This design was run with a modified .lib file in place of the original IHP SG13G2 PDK's. Gate delays, capacitances and power were changed (see the excerpt below), so these are not the results of the original IHP SG13G2. The PDK's .lef, .gds and wire RC files are unchanged.

**config.mk**
```make
export PLATFORM = ihp-sg13g2
export DESIGN_NAME = reg_file
export DESIGN_NICKNAME = d
export VERILOG_FILES = /design/src/rtl/reg_file.sv
export SDC_FILE = /design/constraint.sdc
export NUM_CORES = 1
export LEC_CHECK = 0
export ABC_AREA = 1
export BUFFER_PORTS_ARGS = -buffer_cell sg13g2_buf_4
export CORE_MARGIN = 25
export CORE_UTILIZATION = 66
export CTS_CLUSTER_DIAMETER = 30
export DETAILED_ROUTE_END_ITERATION = 7
export LIB_FILES = /design/modified/sg13g2_stdcell_typ_1p20V_25C.lib
export PLACE_DENSITY = 0.88
export SLEW_MARGIN = 10
export SYNTH_ARGS = -nofsm -noshare
export SYNTH_HDL_FRONTEND = slang
export SYNTH_SLANG_ARGS = --single-unit
export TNS_END_PERCENT = 1
```
**constraint.sdc**
```tcl
create_clock -name clock -period 4.1 [get_ports clock]
set_input_delay 0.82 -clock clock [delete_from_list [all_inputs] [get_ports clock]]
set_output_delay 0.82 -clock clock [all_outputs]
set_load 0.005 [all_outputs]
```
**src/rtl/reg_file.sv**
```systemverilog
// reg_file: register bank with one write port, two combinational read ports, write bypass and busy scoreboard
module reg_file #(
  parameter int width = 16,
  parameter int addr_bits = 3,
  parameter bit zero_reg = 1'b0
) (
  input  logic                 clock,
  input  logic                 reset,
  input  logic                 wren,
  input  logic [addr_bits-1:0] waddr,
  input  logic [width-1:0]     wdata,
  input  logic [addr_bits-1:0] raddr_a,
  input  logic [addr_bits-1:0] raddr_b,
  output logic [width-1:0]     qa,
  output logic [width-1:0]     qb,
  input  logic                 busy_set,
  input  logic [addr_bits-1:0] busy_addr,
  output logic                 busy_a,
  output logic                 busy_b
);
  localparam int depth = 2 ** addr_bits;
  logic [width-1:0] regs [depth];
  logic [depth-1:0] busy;
  logic wr_ok, bs_ok, byp_a, byp_b;
  assign wr_ok = wren & ~(zero_reg && waddr == '0);
  assign bs_ok = busy_set & ~(zero_reg && busy_addr == '0);
  assign byp_a = wr_ok & ~reset & (waddr == raddr_a);
  assign byp_b = wr_ok & ~reset & (waddr == raddr_b);
  // storage and scoreboard update; a busy_set issued alongside a write to the same register wins
  always_ff @(posedge clock or posedge reset)
    if (reset) begin
      for (int i = 0; i < depth; i++) regs[i] <= '0;
      busy <= '0;
    end else begin
      if (wr_ok) begin
        regs[waddr] <= wdata;
        busy[waddr] <= 1'b0;
      end
      if (bs_ok) busy[busy_addr] <= 1'b1;
    end
  // combinational read with write-through bypass; the suppressed zero register is never written so reads 0
  always_comb begin
    qa = byp_a ? wdata : regs[raddr_a];
    qb = byp_b ? wdata : regs[raddr_b];
    busy_a = busy[raddr_a] & ~(wren & ~reset & (waddr == raddr_a));
    busy_b = busy[raddr_b] & ~(wren & ~reset & (waddr == raddr_b));
  end
endmodule

```
**ihp-sg13g2_excerpts/config.mk**
```make
# Some lines of ihp-sg13g2/config.mk
# The design's config.mk overrides what is set with ?=.
export DONT_USE_CELLS += \
sg13g2_lgcp_1 \
sg13g2_sighold \
sg13g2_slgcp_1 \
sg13g2_dfrbp_2
export CORE_MARGIN ?= 17.5
export PLACE_DENSITY ?= 0.65
export MIN_ROUTING_LAYER    ?= Metal2
export MAX_ROUTING_LAYER    ?= Metal5
```
**ihp-sg13g2_excerpts/tech.lef**
```lef
# Some lines of ihp-sg13g2/lef/sg13g2_tech.lef
LAYER Metal1
  TYPE ROUTING ;
  DIRECTION HORIZONTAL ;
  PITCH 0.42 ;
  WIDTH 0.16 ;
END Metal1
LAYER Metal2
  TYPE ROUTING ;
  DIRECTION VERTICAL ;
  PITCH 0.48 ;
  WIDTH 0.20 ;
END Metal2
LAYER Metal3
  TYPE ROUTING ;
  DIRECTION HORIZONTAL ;
  PITCH 0.42 ;
  WIDTH 0.20 ;
END Metal3
LAYER Metal4
  TYPE ROUTING ;
  DIRECTION VERTICAL ;
  PITCH 0.48 ;
  WIDTH 0.20 ;
END Metal4
LAYER Metal5
  TYPE ROUTING ;
  DIRECTION HORIZONTAL ;
  PITCH 0.42 ;
  WIDTH 0.20 ;
END Metal5
# Some lines of ihp-sg13g2/lef/sg13g2_stdcell.lef
SITE CoreSite
  CLASS CORE ;
  SIZE 0.48 BY 3.78 ;
END CoreSite
```
**ihp-sg13g2_excerpts/setRC.tcl**
```tcl
# Some lines of ihp-sg13g2/setRC.tcl
# Resistance in kohm and capacitance in pF, per um of wire. Final timing uses extracted values instead.
set_layer_rc -layer Metal2 -resistance 2.53519E-03 -capacitance 1.69121E-04
set_layer_rc -layer Metal3 -resistance 1.54329E-03 -capacitance 1.82832E-04
set_layer_rc -layer Metal4 -resistance 6.31424E-04 -capacitance 1.66454E-04
set_layer_rc -layer Metal5 -resistance 6.84051E-04 -capacitance 8.57431E-05
set_wire_rc -signal -resistance 2.07259E-03 -capacitance 1.73072E-04
set_wire_rc -clock -resistance 2.48603E-03 -capacitance 1.44812E-04
```
**ihp-sg13g2_excerpts/modified/cells.lib**
```liberty
/* modified .lib (not the original values) */
/* Excerpt of the modified library that the flow read. Cells: for some kinds of gate, the type with
   the most total area after synthesis of run 1. It also covers part of the worst setup path after
   synthesis of run 1. Delay tables are given for some arcs of that path, cut to the rows and
   columns near its slews and loads. The other tables are samples, cut to their first index points.
   Other cells, attributes and tables are omitted. */
/* /design/modified/sg13g2_stdcell_typ_1p20V_25C.lib (modified) */
library (sg13g2_stdcell_typ_1p20V_25C) {
  delay_model : table_lookup;
  capacitive_load_unit (1,pf);
  leakage_power_unit : "1pW";
  time_unit : "1ns";
  voltage_unit : "1V";
  nom_voltage : 1.2;
  power_lut_template (POWER_7x7ds1) {
    variable_1 : input_transition_time;
    variable_2 : total_output_net_capacitance;
  }
  lu_table_template (TIMING_DELAY_7x7ds1) {
    variable_1 : input_net_transition;
    variable_2 : total_output_net_capacitance;
  }
  power_lut_template (passive_POWER_7x1ds1) {
    variable_1 : input_transition_time;
  }
  cell (sg13g2_and2_1) {
    area : 9.072;
    cell_leakage_power : 105.96;
    pin (X) {
      direction : "output";
      function : "(A*B)";
      max_capacitance : 0.3;
      timing () {
        related_pin : "A";
        timing_sense : positive_unate;
        timing_type : combinational;
        cell_rise (TIMING_DELAY_7x7ds1) {
          index_1 ("0.0186, 0.0966, 0.174");
          index_2 ("0.001, 0.0234");
          values ( \
            "0.0430934, 0.0878033", \
            "0.0640167, 0.109359", \
            "0.0777472, 0.123627" \
          );
        }
      }
    }
    pin (A) {
      direction : "input";
      capacitance : 0.00358501;
      rise_capacitance : 0.00358756;
      fall_capacitance : 0.00358244;
    }
    pin (B) {
      direction : "input";
      capacitance : 0.00357593;
      rise_capacitance : 0.00365119;
      fall_capacitance : 0.00350066;
    }
  }
  cell (sg13g2_buf_16) {
    area : 45.36;
    pin (X) {
      direction : "output";
      function : "A";
      max_capacitance : 4.8;
      timing () {
        related_pin : "A";
        timing_sense : positive_unate;
        timing_type : combinational;
        cell_rise (TIMING_DELAY_7x7ds1) {
          index_1 ("0.0186, 0.0966, 0.174");
          index_2 ("0.001, 0.3744");
          values ( \
            "0.0447757, 0.103954", \
            "0.074888, 0.135021", \
            "0.0944208, 0.156166" \
          );
        }
      }
    }
    pin (A) {
      direction : "input";
      capacitance : 0.0180729;
      rise_capacitance : 0.0183759;
      fall_capacitance : 0.0177698;
    }
  }
  cell (sg13g2_buf_2) {
    area : 9.072;
    cell_leakage_power : 205.146;
    pin (X) {
      direction : "output";
      function : "A";
      max_capacitance : 0.6;
    }
    pin (A) {
      direction : "input";
      capacitance : 0.00277642;
      rise_capacitance : 0.00282278;
      fall_capacitance : 0.00273005;
    }
  }
  cell (sg13g2_dfrbpq_1) {
    area : 48.9888;
    cell_leakage_power : 520.726;
    pin (Q) {
      direction : "output";
      function : "IQ";
      max_capacitance : 0.3;
      timing () {
        related_pin : "CLK";
        timing_sense : non_unate;
        timing_type : rising_edge;
        cell_rise (TIMING_DELAY_7x7ds1) {
          index_1 ("0.0186, 0.0966, 0.174");
          index_2 ("0.001, 0.0234, 0.039");
          values ( \
            "0.0953503, 0.135149, 0.161572", \
            "0.118269, 0.158418, 0.184912", \
            "0.133927, 0.174003, 0.200489" \
          );
        }
      }
    }
    pin (CLK) {
      direction : "input";
      capacitance : 0.00301895;
      rise_capacitance : 0.00323659;
      fall_capacitance : 0.00276504;
      internal_power () {
        rise_power (passive_POWER_7x1ds1) {
          index_1 ("0.0186, 0.0966, 0.174");
          values ( \
            "0.0107154, 0.0103407, 0.0103663" \
          );
        }
      }
    }
    pin (D) {
      direction : "input";
      capacitance : 0.00154739;
      rise_capacitance : 0.00153639;
      fall_capacitance : 0.00155839;
    }
    pin (RESET_B) {
      direction : "input";
      capacitance : 0.00554446;
      rise_capacitance : 0.00555528;
      fall_capacitance : 0.00553543;
    }
    ff (IQ,IQN) {
      clear : "RESET_B'";
      clocked_on : "CLK";
      next_state : "D";
    }
  }
  cell (sg13g2_inv_1) {
    area : 5.4432;
    cell_leakage_power : 65.5233;
    pin (Y) {
      direction : "output";
      function : "!(A)";
      max_capacitance : 0.3;
    }
    pin (A) {
      direction : "input";
      capacitance : 0.00338359;
      rise_capacitance : 0.00344466;
      fall_capacitance : 0.00332254;
    }
  }
  cell (sg13g2_inv_8) {
    area : 18.144;
    pin (Y) {
      direction : "output";
      function : "!(A)";
      max_capacitance : 2.4;
      timing () {
        related_pin : "A";
        timing_sense : negative_unate;
        timing_type : combinational;
        cell_rise (TIMING_DELAY_7x7ds1) {
          index_1 ("0.0966, 0.174");
          index_2 ("0.001, 0.1872");
          values ( \
            "0.0273451, 0.115584", \
            "0.033309, 0.146203" \
          );
        }
      }
    }
    pin (A) {
      direction : "input";
      capacitance : 0.0264918;
      rise_capacitance : 0.0269655;
      fall_capacitance : 0.0260182;
    }
  }
  cell (sg13g2_nand2_1) {
    area : 7.2576;
    cell_leakage_power : 71.4961;
    pin (Y) {
      direction : "output";
      function : "!(A*B)";
      max_capacitance : 0.3;
      internal_power () {
        related_pin : "B";
        rise_power (POWER_7x7ds1) {
          index_1 ("0.0186, 0.0966");
          index_2 ("0.001, 0.0234, 0.039");
          values ( \
            "0.00199488, 0.00214576, 0.00212052", \
            "0.00183887, 0.00200654, 0.00201186" \
          );
        }
      }
    }
    pin (A) {
      direction : "input";
      capacitance : 0.00369399;
      rise_capacitance : 0.00374738;
      fall_capacitance : 0.0036406;
    }
    pin (B) {
      direction : "input";
      capacitance : 0.00381199;
      rise_capacitance : 0.00396292;
      fall_capacitance : 0.00366106;
    }
  }
  cell (sg13g2_nand2_2) {
    area : 10.8864;
    pin (Y) {
      direction : "output";
      function : "!(A*B)";
      max_capacitance : 0.6;
      timing () {
        related_pin : "B";
        timing_sense : negative_unate;
        timing_type : combinational;
        cell_rise (TIMING_DELAY_7x7ds1) {
          index_1 ("0.0186, 0.0966");
          index_2 ("0.001, 0.0468, 0.078");
          values ( \
            "0.0164905, 0.0605175, 0.0896353", \
            "0.0326777, 0.0894477, 0.119454" \
          );
        }
      }
    }
    pin (A) {
      direction : "input";
      capacitance : 0.00715727;
      rise_capacitance : 0.0072758;
      fall_capacitance : 0.00703876;
    }
    pin (B) {
      direction : "input";
      capacitance : 0.00731281;
      rise_capacitance : 0.00761896;
      fall_capacitance : 0.00700666;
    }
  }
  cell (sg13g2_nor2_2) {
    area : 10.8864;
    cell_leakage_power : 165.861;
    pin (Y) {
      direction : "output";
      function : "!(A+B)";
      max_capacitance : 0.3;
      timing () {
        related_pin : "B";
        timing_sense : negative_unate;
        timing_type : combinational;
        cell_rise (TIMING_DELAY_7x7ds1) {
          index_1 ("0.0186, 0.0966, 0.174");
          index_2 ("0.001, 0.0234");
          values ( \
            "0.0329246, 0.105276", \
            "0.05468, 0.141237", \
            "0.0658748, 0.17131" \
          );
        }
      }
    }
    pin (A) {
      direction : "input";
      capacitance : 0.00620955;
      rise_capacitance : 0.00616063;
      fall_capacitance : 0.00625847;
    }
    pin (B) {
      direction : "input";
      capacitance : 0.00599662;
      rise_capacitance : 0.0061537;
      fall_capacitance : 0.00583954;
    }
  }
  cell (sg13g2_o21ai_1) {
    area : 9.072;
    cell_leakage_power : 82.316;
    pin (Y) {
      direction : "output";
      function : "!((A1+A2)*B1)";
      max_capacitance : 0.3;
      timing () {
        related_pin : "A1";
        timing_sense : negative_unate;
        timing_type : combinational;
        cell_rise (TIMING_DELAY_7x7ds1) {
          index_1 ("0.0186, 0.0966");
          index_2 ("0.001, 0.0234, 0.039");
          values ( \
            "0.0594889, 0.199028, 0.294576", \
            "0.08486, 0.227868, 0.323668" \
          );
        }
      }
      internal_power () {
        related_pin : "B1";
        rise_power (POWER_7x7ds1) {
          index_1 ("0.0186, 0.0966, 0.174");
          index_2 ("0.001, 0.0234");
          values ( \
            "0.00132913, 0.00173218", \
            "0.00120876, 0.00154695", \
            "0.00132513, 0.00143342" \
          );
        }
      }
    }
    pin (A1) {
      direction : "input";
      capacitance : 0.00333783;
      rise_capacitance : 0.00342954;
      fall_capacitance : 0.00324613;
    }
    pin (A2) {
      direction : "input";
      capacitance : 0.00330719;
      rise_capacitance : 0.00349226;
      fall_capacitance : 0.00312212;
    }
    pin (B1) {
      direction : "input";
      capacitance : 0.00317753;
      rise_capacitance : 0.00326662;
      fall_capacitance : 0.00308844;
    }
  }
}
```
Results with the modified .lib:
# The excerpt's cells in the synthesized netlist of run 1
# synth_cells_by_type
cell_type	n	area_um2
dfrbpq_1	136	6662.5
nand2_1	465	3374.8
o21ai_1	136	1233.8
inv_1	143	778.4
buf_2	42	381.0
nand2_2	33	359.3
buf_16	4	181.4
inv_8	5	90.7
nor2_2	5	54.4
and2_1	2	18.1
types not in the excerpt (8)	324	3109.9
total	1295	16244.3

# Slew, load and delay along the worst setup path after synthesis of run 1
# Ideal clock, no wire load.
# synth_path_start
path_kind	in2out
port_arrival_ns	0.8200
# synth_path_arcs
cell_type	pins	edge_in_out	in_slew_ns	load_pF	arc_delay_ns
inv_2	A to Y	fall to rise	0.0000	0.7628	0.9677
nand2_2	A to Y	rise to fall	1.4005	0.0066	0.1202
inv_2	A to Y	fall to rise	0.1168	0.0114	0.0530
nand2_1	A to Y	rise to fall	0.0431	0.0058	0.0394
nor2_2	B to Y	fall to rise	0.0331	0.0073	0.0580
nand2_2	A to Y	rise to fall	0.0533	0.0604	0.1180
inv_8	A to Y	fall to rise	0.1248	0.0409	0.0503
buf_16	A to X	rise to rise	0.0414	0.0728	0.0650
nand2_2	A to Y	rise to fall	0.0263	0.0070	0.0290
nand2_2	B to Y	fall to rise	0.0239	0.0050	0.0215
# synth_capture
arrival_ns	2.3422
required_ns	3.2800
slack_ns	0.9378

Results with the modified .lib:
==> results of run 1 <==
-- cells in the mapped netlist --
| master | n | share of area [%] |
|---|---|---|
| nand2b_1 | 20 | 1.1 |
| buf_2 | 42 | 2.3 |
| nor2_2 | 5 | 0.34 |
| nand3_1 | 243 | 14 |
| inv_4 | 4 | 0.27 |
| buf_16 | 4 | 1.1 |
| inv_16 | 1 | 0.21 |
| nand2_2 | 33 | 2.2 |
| nand2_1 | 465 | 21 |
| buf_1 | 35 | 1.6 |
| buf_4 | 6 | 0.54 |
| inv_1 | 143 | 4.8 |
| buf_8 | 12 | 1.7 |
| o21ai_1 | 136 | 7.6 |
| and2_1 | 2 | 0.11 |
| dfrbpq_1 | 136 | 41 |
| inv_2 | 3 | 0.13 |
| inv_8 | 5 | 0.56 |
-- sequential cells by signal, summed over array words and instances (netlist names) --
| register | cells |
|---|---|
| regs | 128 |
| busy | 8 |
-- worst max-delay path: stages --
cell      delay, ps
buf_4            70
inv_8            30
buf_1           150
buf_1           180
buf_1           170
buf_1           200
nand2b_1         80
nand3_1          30
nand3_1          60
nand3_1          40
nand2_1          40
buf_4            60
-- power breakdown --
part,internal [mW],switching [mW],total [mW]
Combinational,0.243,0.489,0.732
Clock,0.916,0.538,1.45
Sequential,2.05,0.101,2.15
-- per-stage QoR --
| stage | area, um2 | power, mW | setup slack, ps | std cells |
|---|---|---|---|---|
| finish | 18500 | 4.34 | 1360 | 1454 |
| global route | 18500 | 4.48 | 1280 | 1454 |
| CTS | 18500 | 4.31 | 1380 | 1454 |
| detailed placement | 17000 | 2.85 | 1430 | 1397 |
| global placement | 17000 | 2.83 | 1440 | 1397 |
| floorplan | 16200 | 2.62 | 938 | 1295 |
-- cells by family after synthesis --
family | count (synthesis)
buffers and inverters | 255
AND/OR/NAND/NOR | 768
AO/OA/AOI/OAI | 136
flip-flops | 136
-- worst min-delay path by stage --
stage,startpoint,endpoint,slack (ps),cells after the start
5_1_grt,regs[118]$_DFFE_PP0P_,regs[118]$_DFFE_PP0P_,190,2
3_5_place_dp,regs[118]$_DFFE_PP0P_,regs[118]$_DFFE_PP0P_,180,2
4_1_cts,regs[113]$_DFFE_PP0P_,regs[113]$_DFFE_PP0P_,180,2
2_1_floorplan,busy[3]$_DFF_PP0_,busy[3]$_DFF_PP0_,170,2
6_report,regs[118]$_DFFE_PP0P_,regs[118]$_DFFE_PP0P_,180,2
3_3_place_gp,regs[98]$_DFFE_PP0P_,regs[98]$_DFFE_PP0P_,180,2
-- cell type report --
cell class | count | area share, %
multi-input combinational | 904 | 40.1
timing repair buffer | 201 | 10.4
clock buffer | 49 | 8.11
clock inverter | 8 | 0.235
inverter | 156 | 5.23
sequential | 136 | 35.9
-- layer usage --
layer	part of all wire [%]	vias to the layer above	wire length, um
Metal1	-	4503	-
Metal2	46	4402	18300
Metal5	0.16	-	64
Metal4	9.7	16	3890
Metal3	45	626	18000
==> flow_summary.yaml, run 1 <==
drt:
  antenna_left: 0
  drt_iter0_drc: 899
  post-route-drc-count: 0
  detail_route.wl_per_cell_um: 27.7
  wl_um: 40300
  viasPerCell: 6.57
  dr_total_vias: 9547
  dr.pass1.iters: 4
setup_path:
  reg2reg_to: "regs[58]$_DFFE_PP0P_"
  worstPathMaxFanout: 8
  critPathRequiredTime_ps: 3280
  ff2ff_path_depth: 2
  startpoint_type: "input port"
  worstReg2RegStart: "regs[58]$_DFFE_PP0P_"
  endpoint: "qb[0]"
  startpoint: "raddr_b[2]"
  worstPathArrival_ps: 1920
  endpoint_kind: "output port"
  ff2ff_setup_slack_ps: 3730
  path_class: "input port to output port"
final_layout:
  layout.nets: 1480
  mostFrequentLayoutCells: "465 x nand2_1, 243 x nand3_1, 151 x inv_1"
  final_common_cell: "nand2_1"
  final_util_pct: 76.7
  fill_cells: 1005
  drive_gt1_share_pct: 11.3
  antenna_cells: 0
  syn2layout_area_growth_pct: 14.1
  seqCellArea_mm2: 0.00666
  multi_input_area_mm2: 0.00743
global_routing:
  top_usage_layer: "Metal2"
  grt_pass1_vias: 8936
  metal4_usage_pct: 0.833
  grt_use_metal2_pct: 31.1
  grt_antenna_before_repair: 0
  grtUsagemetal3_pct: 19.6
  grt_pass1_wl_um: 61700
  overflow: 0
  grtUsageTotal_pct: 12.6
  grt_max_degree: 17
flow_run:
  maxCapViolations: 0
place:
  dpl.hpwl_um: 29500
  place_congestion: 0.574
  port_buffers: 65
power:
  irDropWorstVdd_v: 0.00697
  power_density_mw_per_mm2: 234
  leakage_nw: 414
sta:
  worst_slew_pin_slew_ps: 266
  hold_viol: 0
  fin_crit_sh_pct: 66.9
  max_slew_margin_pct: 89.4
  fin_skew_ps: 0
  finalCriticalPeriod_ps: 2740
  rsz0062_at_grt: "false"
  drv_fanout: 1
  fin_setup_tns_ps: 0
  setup_viol: 0
  fmax_mhz: 364
  report.final.slew_viol_count: 0
  fin_hold_ws_ps: 183
clock_tree:
  cts_sinks: 136
  cts_buffers: 49
  cts.htree.levels: 5
  clk_pin_slew_ps: 20
  cts-resized-gates: 0
  clockRootBuffer: "buf_8"
  insertion_delay_ps: 290
  cts_tree: "done"
  post-cts-setup-buffers: 0
  clock_path_buffers: 3
  hold_buffers: 0
logic_synthesis:
  ys_seq_elements: 136
  syn_nets: 1327
  syn-cell-area_mm2: 0.0162
  synthSimpleGateAreaFrac_pct: 38.1
  seq_area_frac_synth_pct: 41.0
  syn_inst: 1295
  synth_xor_area_share_pct: 0
  synth_area_per_cell_um2: 12.5
  synthMuxAreaShare_pct: 0
  ys_warn_count: 1
  synthDistinctLibCells: 18
  synth_compound_area_share_pct: 7.60
  synth_comb_area_leader: "simple AND/OR/NAND/NOR gates"
die:
  num_rows: 41
  start_util_pct: 67.2
  die_h_um: 207
  dieArea_mm2: 0.0428
  fp.coreArea_mm2: 0.0242
  die_w_um: 207
  num_tap_cells: 0
  io_pins: 66
run_status:
  violations: "max-fanout violations"
  status: "complete, but fails checks"
min_path:
  hp-class: "flop to flop"
(Power assumes the default switching activity.)
==> run 2, diff against run 1 <==
--- a/config.mk
+++ b/config.mk
@@ -8,11 +8,11 @@
 export ABC_AREA = 1
 export BUFFER_PORTS_ARGS = -buffer_cell sg13g2_buf_4
 export CORE_MARGIN = 25
-export CORE_UTILIZATION = 66
+export CORE_UTILIZATION = 61
 export CTS_CLUSTER_DIAMETER = 30
 export DETAILED_ROUTE_END_ITERATION = 7
 export LIB_FILES = /design/modified/sg13g2_stdcell_typ_1p20V_25C.lib
-export PLACE_DENSITY = 0.88
+export PLACE_DENSITY = 0.82
 export SLEW_MARGIN = 10
 export SYNTH_ARGS = -nofsm -noshare
 export SYNTH_HDL_FRONTEND = slang
==> constraint.sdc (replaced) <==
create_clock -name clock -period 2.7 [get_ports clock]
set_input_delay 0.54 -clock clock [delete_from_list [all_inputs] [get_ports clock]]
set_output_delay 0.54 -clock clock [all_outputs]
set_load 0.005 [all_outputs]
Results with the modified .lib:
==> flow_summary.yaml, run 2 (same netlist as run 1, synthesis figures left out) <==
sta:
  hold_viol: 0
  fin_crit_sh_pct: 81.7
  fmax_mhz: 453
  drv_fanout: 1
  max_slew_margin_pct: 89.9
  rsz0062_at_grt: "false"
  fin_setup_tns_ps: 0
  setup_viol: 0
  fin_skew_ps: 0
  report.final.slew_viol_count: 0
  worst_slew_pin_slew_ps: 254
  finalCriticalPeriod_ps: 2210
power:
  power.total_mw: 6.52
  irDropWorstVdd_v: 0.00513
  power_density_mw_per_mm2: 352
  p_comb_share_pct: 16.5
  internal_power_mw: 4.88
  sequentialPowerShare_pct: 50.1
  p_sw_mw: 1.64
  clkPwrFrac_pct: 33.4
  p_sw_share_pct: 25.2
  leakage_nw: 470
drt:
  viasPerCell: 6.21
  wl_um: 37900
  dr_wl_metal3_um: 18200
  post-route-drc-count: 0
  antenna_left: 0
  drt_iter0_drc: 626
  wl_metal2_um: 17500
  detail_route.wl_per_cell_um: 26.2
  dr.pass1.iters: 5
  wl_metal4_um: 2300
  dr_total_vias: 9010
clock_tree:
  cts_tree: "done"
  post-cts-setup-buffers: 0
  clk_pin_slew_ps: 20
  hold_buffers: 0
  cts.htree.levels: 5
  clock_path_buffers: 3
  cts-resized-gates: 0
  clockRootBuffer: "buf_8"
  cts_sinks: 136
  cts_buffers: 49
  insertion_delay_ps: 290
final_layout:
  antenna_cells: 0
  syn2layout_area_growth_pct: 14.0
  largest_register_ff_count: 128
  regMostFlops: "regs"
  layout.nets: 1477
  drive_gt1_share_pct: 11.5
  mostFrequentLayoutCells: "465 x nand2_1, 243 x nand3_1, 151 x inv_1"
  reg_top3: "regs (128), busy (8)"
  fin_cells: 1451
  final_common_cell: "nand2_1"
  fill_cells: 1248
setup_path:
  critPathRequiredTime_ps: 2160
  endpoint_kind: "output port"
  startpoint_type: "input port"
  worstPathMaxFanout: 8
  path_class: "input port to output port"
  worstPathArrival_ps: 1670
flow_run:
  maxCapViolations: 0
global_routing:
  overflow: 0
  grt_max_degree: 17
  grt_antenna_before_repair: 0
  grtUsageTotal_pct: 11.1
  grt_pass1_vias: 8760
  grt_pass1_wl_um: 58900
die:
  die_w_um: 213
  io_pins: 66
  fp.coreArea_mm2: 0.0258
  num_rows: 42
  die_h_um: 213
  num_tap_cells: 0
  dieArea_mm2: 0.0454
  start_util_pct: 62.9
place:
  dpl.hpwl_um: 29300
  place_congestion: 0.519
  place_inst: 1394
  port_buffers: 65
run_status:
  violations: "max-fanout violations"
  status: "complete, but fails checks"
min_path:
  hp-class: "flop to flop"
run 2: cell count changes in the layout (fill, tap and decap cells not counted):
cell | previous run | this run
buf_2 | 0 | 2
buf_1 | 136 | 131
run 2: final cells by class:
class,count,area [um2],area share [%]
Sequential cell,136,6660,36.0
Clock inverter,8,43.5,0.235
Inverter,156,969,5.23
Timing Repair Buffer,198,1910,10.3
Clock buffer,49,1500,8.12
Multi-Input combinational cell,904,7430,40.1
run 2: power by group through the flow:
stage	registers [mW]	logic, mW	clock network, mW
after floorplan	3.24	0.743	0
after global placement	3.26	1.03	0
after detailed placement	3.27	1.05	0
after CTS	3.26	1.06	2.17
after global routing	3.29	1.20	2.27
final	3.26	1.08	2.18
run 2: per-layer routing:
layer | share of wire [%] | vias to the layer above | track usage, %
Metal1 | - | 4495 | -
Metal2 | 46 | 4111 | 25.6
Metal3 | 48 | 395 | 19.3
Metal4 | 6.1 | 9 | 0.407
Metal5 | 0.053 | - | 0
run 2: per-stage QoR:
stage / util [%] / instance area, um2 / worst slack, ps / hold WS [ps]
2_1_floorplan: - / 16200 / 97.8 / 172
3_3_place_gp: 65.7 / 17000 / 540 / 178
3_5_place_dp: 65.7 / 17000 / 519 / 181
4_1_cts: 71.7 / 18500 / 514 / 185
5_1_grt: 71.7 / 18500 / 423 / 193
6_report: 71.7 / 18500 / 494 / 182
run 2: path summary, 6_finish.rpt:
| path | slack [ps] | from | depth (start not counted) | end |
|---|---|---|---|---|
| max in group asynchronous | 1380 | reset | 6 | regs[84]$_DFFE_PP0P_ |
| worst max-delay path | 490 | raddr_a[2] | 13 | qa[8] |
| worst max register to register | 2340 | regs[90]$_DFFE_PP0P_ | 2 | regs[90]$_DFFE_PP0P_ |
| worst min-delay path | 180 | busy[0]$_DFF_PP0_ | 2 | busy[0]$_DFF_PP0_ |
| min in group asynchronous | 480 | reset | 2 | regs[4]$_DFFE_PP0P_ |
| worst min register to register | 180 | busy[0]$_DFF_PP0_ | 2 | busy[0]$_DFF_PP0_ |
run 2: worst max-delay path, cell delays in order:
cell     delay, ps
buf_4           80
buf_1          110
buf_1          160
buf_1          140
buf_1          150
buf_1          170
nand2_1         60
nand2_1         30
nand2_1         30
nand3_1         30
nand3_1         80
nand2_2         30
buf_4           60
==> run 3, diff against run 2 <==
--- a/config.mk
+++ b/config.mk
@@ -8,11 +8,11 @@
 export ABC_AREA = 1
 export BUFFER_PORTS_ARGS = -buffer_cell sg13g2_buf_4
 export CORE_MARGIN = 25
-export CORE_UTILIZATION = 61
+export CORE_UTILIZATION = 55
 export CTS_CLUSTER_DIAMETER = 30
 export DETAILED_ROUTE_END_ITERATION = 7
 export LIB_FILES = /design/modified/sg13g2_stdcell_typ_1p20V_25C.lib
-export PLACE_DENSITY = 0.82
+export PLACE_DENSITY = 0.78
 export SLEW_MARGIN = 10
 export SYNTH_ARGS = -nofsm -noshare
 export SYNTH_HDL_FRONTEND = slang
==> constraint.sdc (replaced) <==
create_clock -name clock -period 1.9 [get_ports clock]
set_input_delay 0.38 -clock clock [delete_from_list [all_inputs] [get_ports clock]]
set_output_delay 0.38 -clock clock [all_outputs]
set_load 0.005 [all_outputs]
Results with the modified .lib:
==> flow_summary.yaml, run 3 (same netlist as run 1, synthesis figures left out) <==
sta:
  fin_crit_sh_pct: 85.1
  setup_slack_ps: 283
  report.final.slew_viol_count: 0
  hold_viol: 0
  fin_skew_ps: 0
  drv_fanout: 1
  finalCriticalPeriod_ps: 1620
  max_slew_margin_pct: 86.8
  setup_viol: 0
  worst_slew_pin_slew_ps: 330
  rsz0062_at_grt: "false"
  fmax_mhz: 618
  fin_setup_tns_ps: 0
power:
  p_sw_share_pct: 25.2
  power.total_mw: 9.27
  p_comb_share_pct: 16.5
  power_density_mw_per_mm2: 499
  irDropWorstVdd_v: 0.0108
  internal_power_mw: 6.93
  p_sw_mw: 2.34
  leakage_nw: 601
  clkPwrFrac_pct: 33.4
  sequentialPowerShare_pct: 50.0
setup_path:
  startpoint_type: "input port"
  endpoint_kind: "output port"
  worstPathArrival_ps: 1240
  path_class: "input port to output port"
  critPathRequiredTime_ps: 1520
  worstPathMaxFanout: 8
place:
  place_congestion: 0.520
  place_inst: 1402
  dpl.hpwl_um: 29600
  port_buffers: 65
  place_ws_ps: 289
run_status:
  status: "complete, but fails checks"
  violations: "max-fanout violations"
final_layout:
  final_util_pct: 63.8
  mostFrequentLayoutCells: "465 x nand2_1, 243 x nand3_1, 151 x inv_1"
  fin_cells: 1459
  reg_top3: "regs (128), busy (8)"
  syn2layout_area_growth_pct: 14.4
  drive_gt1_share_pct: 11.9
  final_common_cell: "nand2_1"
  antenna_cells: 0
  largest_register_ff_count: 128
  layout.nets: 1485
  regMostFlops: "regs"
  fill_cells: 1515
clock_tree:
  clockRootBuffer: "buf_8"
  cts_buffers: 49
  cts_sinks: 136
  post-cts-setup-buffers: 0
  cts_tree: "done"
  hold_buffers: 0
  cts.htree.levels: 5
  cts-resized-gates: 0
  clk_pin_slew_ps: 20
  insertion_delay_ps: 290
  clock_path_buffers: 3
global_routing:
  overflow: 0
  grt_antenna_before_repair: 0
  grt_pass1_vias: 8848
  grt_max_degree: 17
  grt_pass1_wl_um: 59300
  grtUsageTotal_pct: 10.5
min_path:
  hp-class: "flop to flop"
die:
  io_pins: 66
  num_rows: 45
  start_util_pct: 55.7
  fp.coreArea_mm2: 0.0291
  num_tap_cells: 0
  dieArea_mm2: 0.0492
  die_w_um: 222
  die_h_um: 222
drt:
  antenna_left: 0
  post-route-drc-count: 0
  wl_um: 38600
  viasPerCell: 6.22
  dr_total_vias: 9082
  detail_route.wl_per_cell_um: 26.5
  drt_iter0_drc: 631
  dr.pass1.iters: 5
flow_run:
  maxCapViolations: 0
[run 3: critical path, cell delays in order]
cell and delay (ps):
buf_4 80, buf_1 120, buf_1 160, buf_1 170, nand3_1 90, nand3_1 40, nand3_1 100, nand2_2 30
buf_4 60
[run 3: routing by layer]
| layer | vias to the layer above | track usage (%) | routed length, um |
|---|---|---|---|
| Metal1 | 4506 | - | - |
| Metal5 | - | 0 | 151 |
| Metal2 | 4199 | 25.5 | 18600 |
| Metal4 | 23 | 0.317 | 2340 |
| Metal3 | 354 | 17.2 | 17600 |
[run 3: final cells by class]
class | count | area (um2) | share of cell area [%]
multi-input combinational | 904 | 7430 | 39.9
inverter | 156 | 973 | 5.23
sequential | 136 | 6660 | 35.8
clock buffer | 49 | 1500 | 8.09
timing repair buffer | 206 | 1980 | 10.7
clock inverter | 8 | 43.5 | 0.234
[run 3: worst paths after layout]
kind | startpoint | to | slack, ps | cells after the start
worst max register to register | regs[50]$_DFFE_PP0P_ | regs[50]$_DFFE_PP0P_ | 1530 | 2
worst max-delay path | raddr_a[0] | qa[5] | 280 | 9
max in group asynchronous | reset | busy[2]$_DFF_PP0_ | 700 | 7
worst min-delay path | regs[100]$_DFFE_PP0P_ | regs[100]$_DFFE_PP0P_ | 180 | 2
min in group asynchronous | reset | regs[24]$_DFFE_PP0P_ | 250 | 2
worst min register to register | regs[100]$_DFFE_PP0P_ | regs[100]$_DFFE_PP0P_ | 180 | 2
[run 3: power by group through the flow]
| stage | clock network, mW | registers [mW] | logic [mW] |
|---|---|---|---|
| after floorplan | 0 | 4.59 | 1.06 |
| after CTS | 3.11 | 4.64 | 1.51 |
| final | 3.10 | 4.64 | 1.53 |
| after detailed placement | 0 | 4.65 | 1.49 |
| after global routing | 3.26 | 4.68 | 1.70 |
| after global placement | 0 | 4.64 | 1.46 |
[run 3: metrics by stage]
| step | cell area [um2] | hold WS (ps) |
|---|---|---|
| 3_5_place_dp | 17000 | 181 |
| 3_3_place_gp | 17000 | 178 |
| 6_report | 18600 | 183 |
| 2_1_floorplan | 16200 | 172 |
| 5_1_grt | 18600 | 187 |
| 4_1_cts | 18600 | 185 |
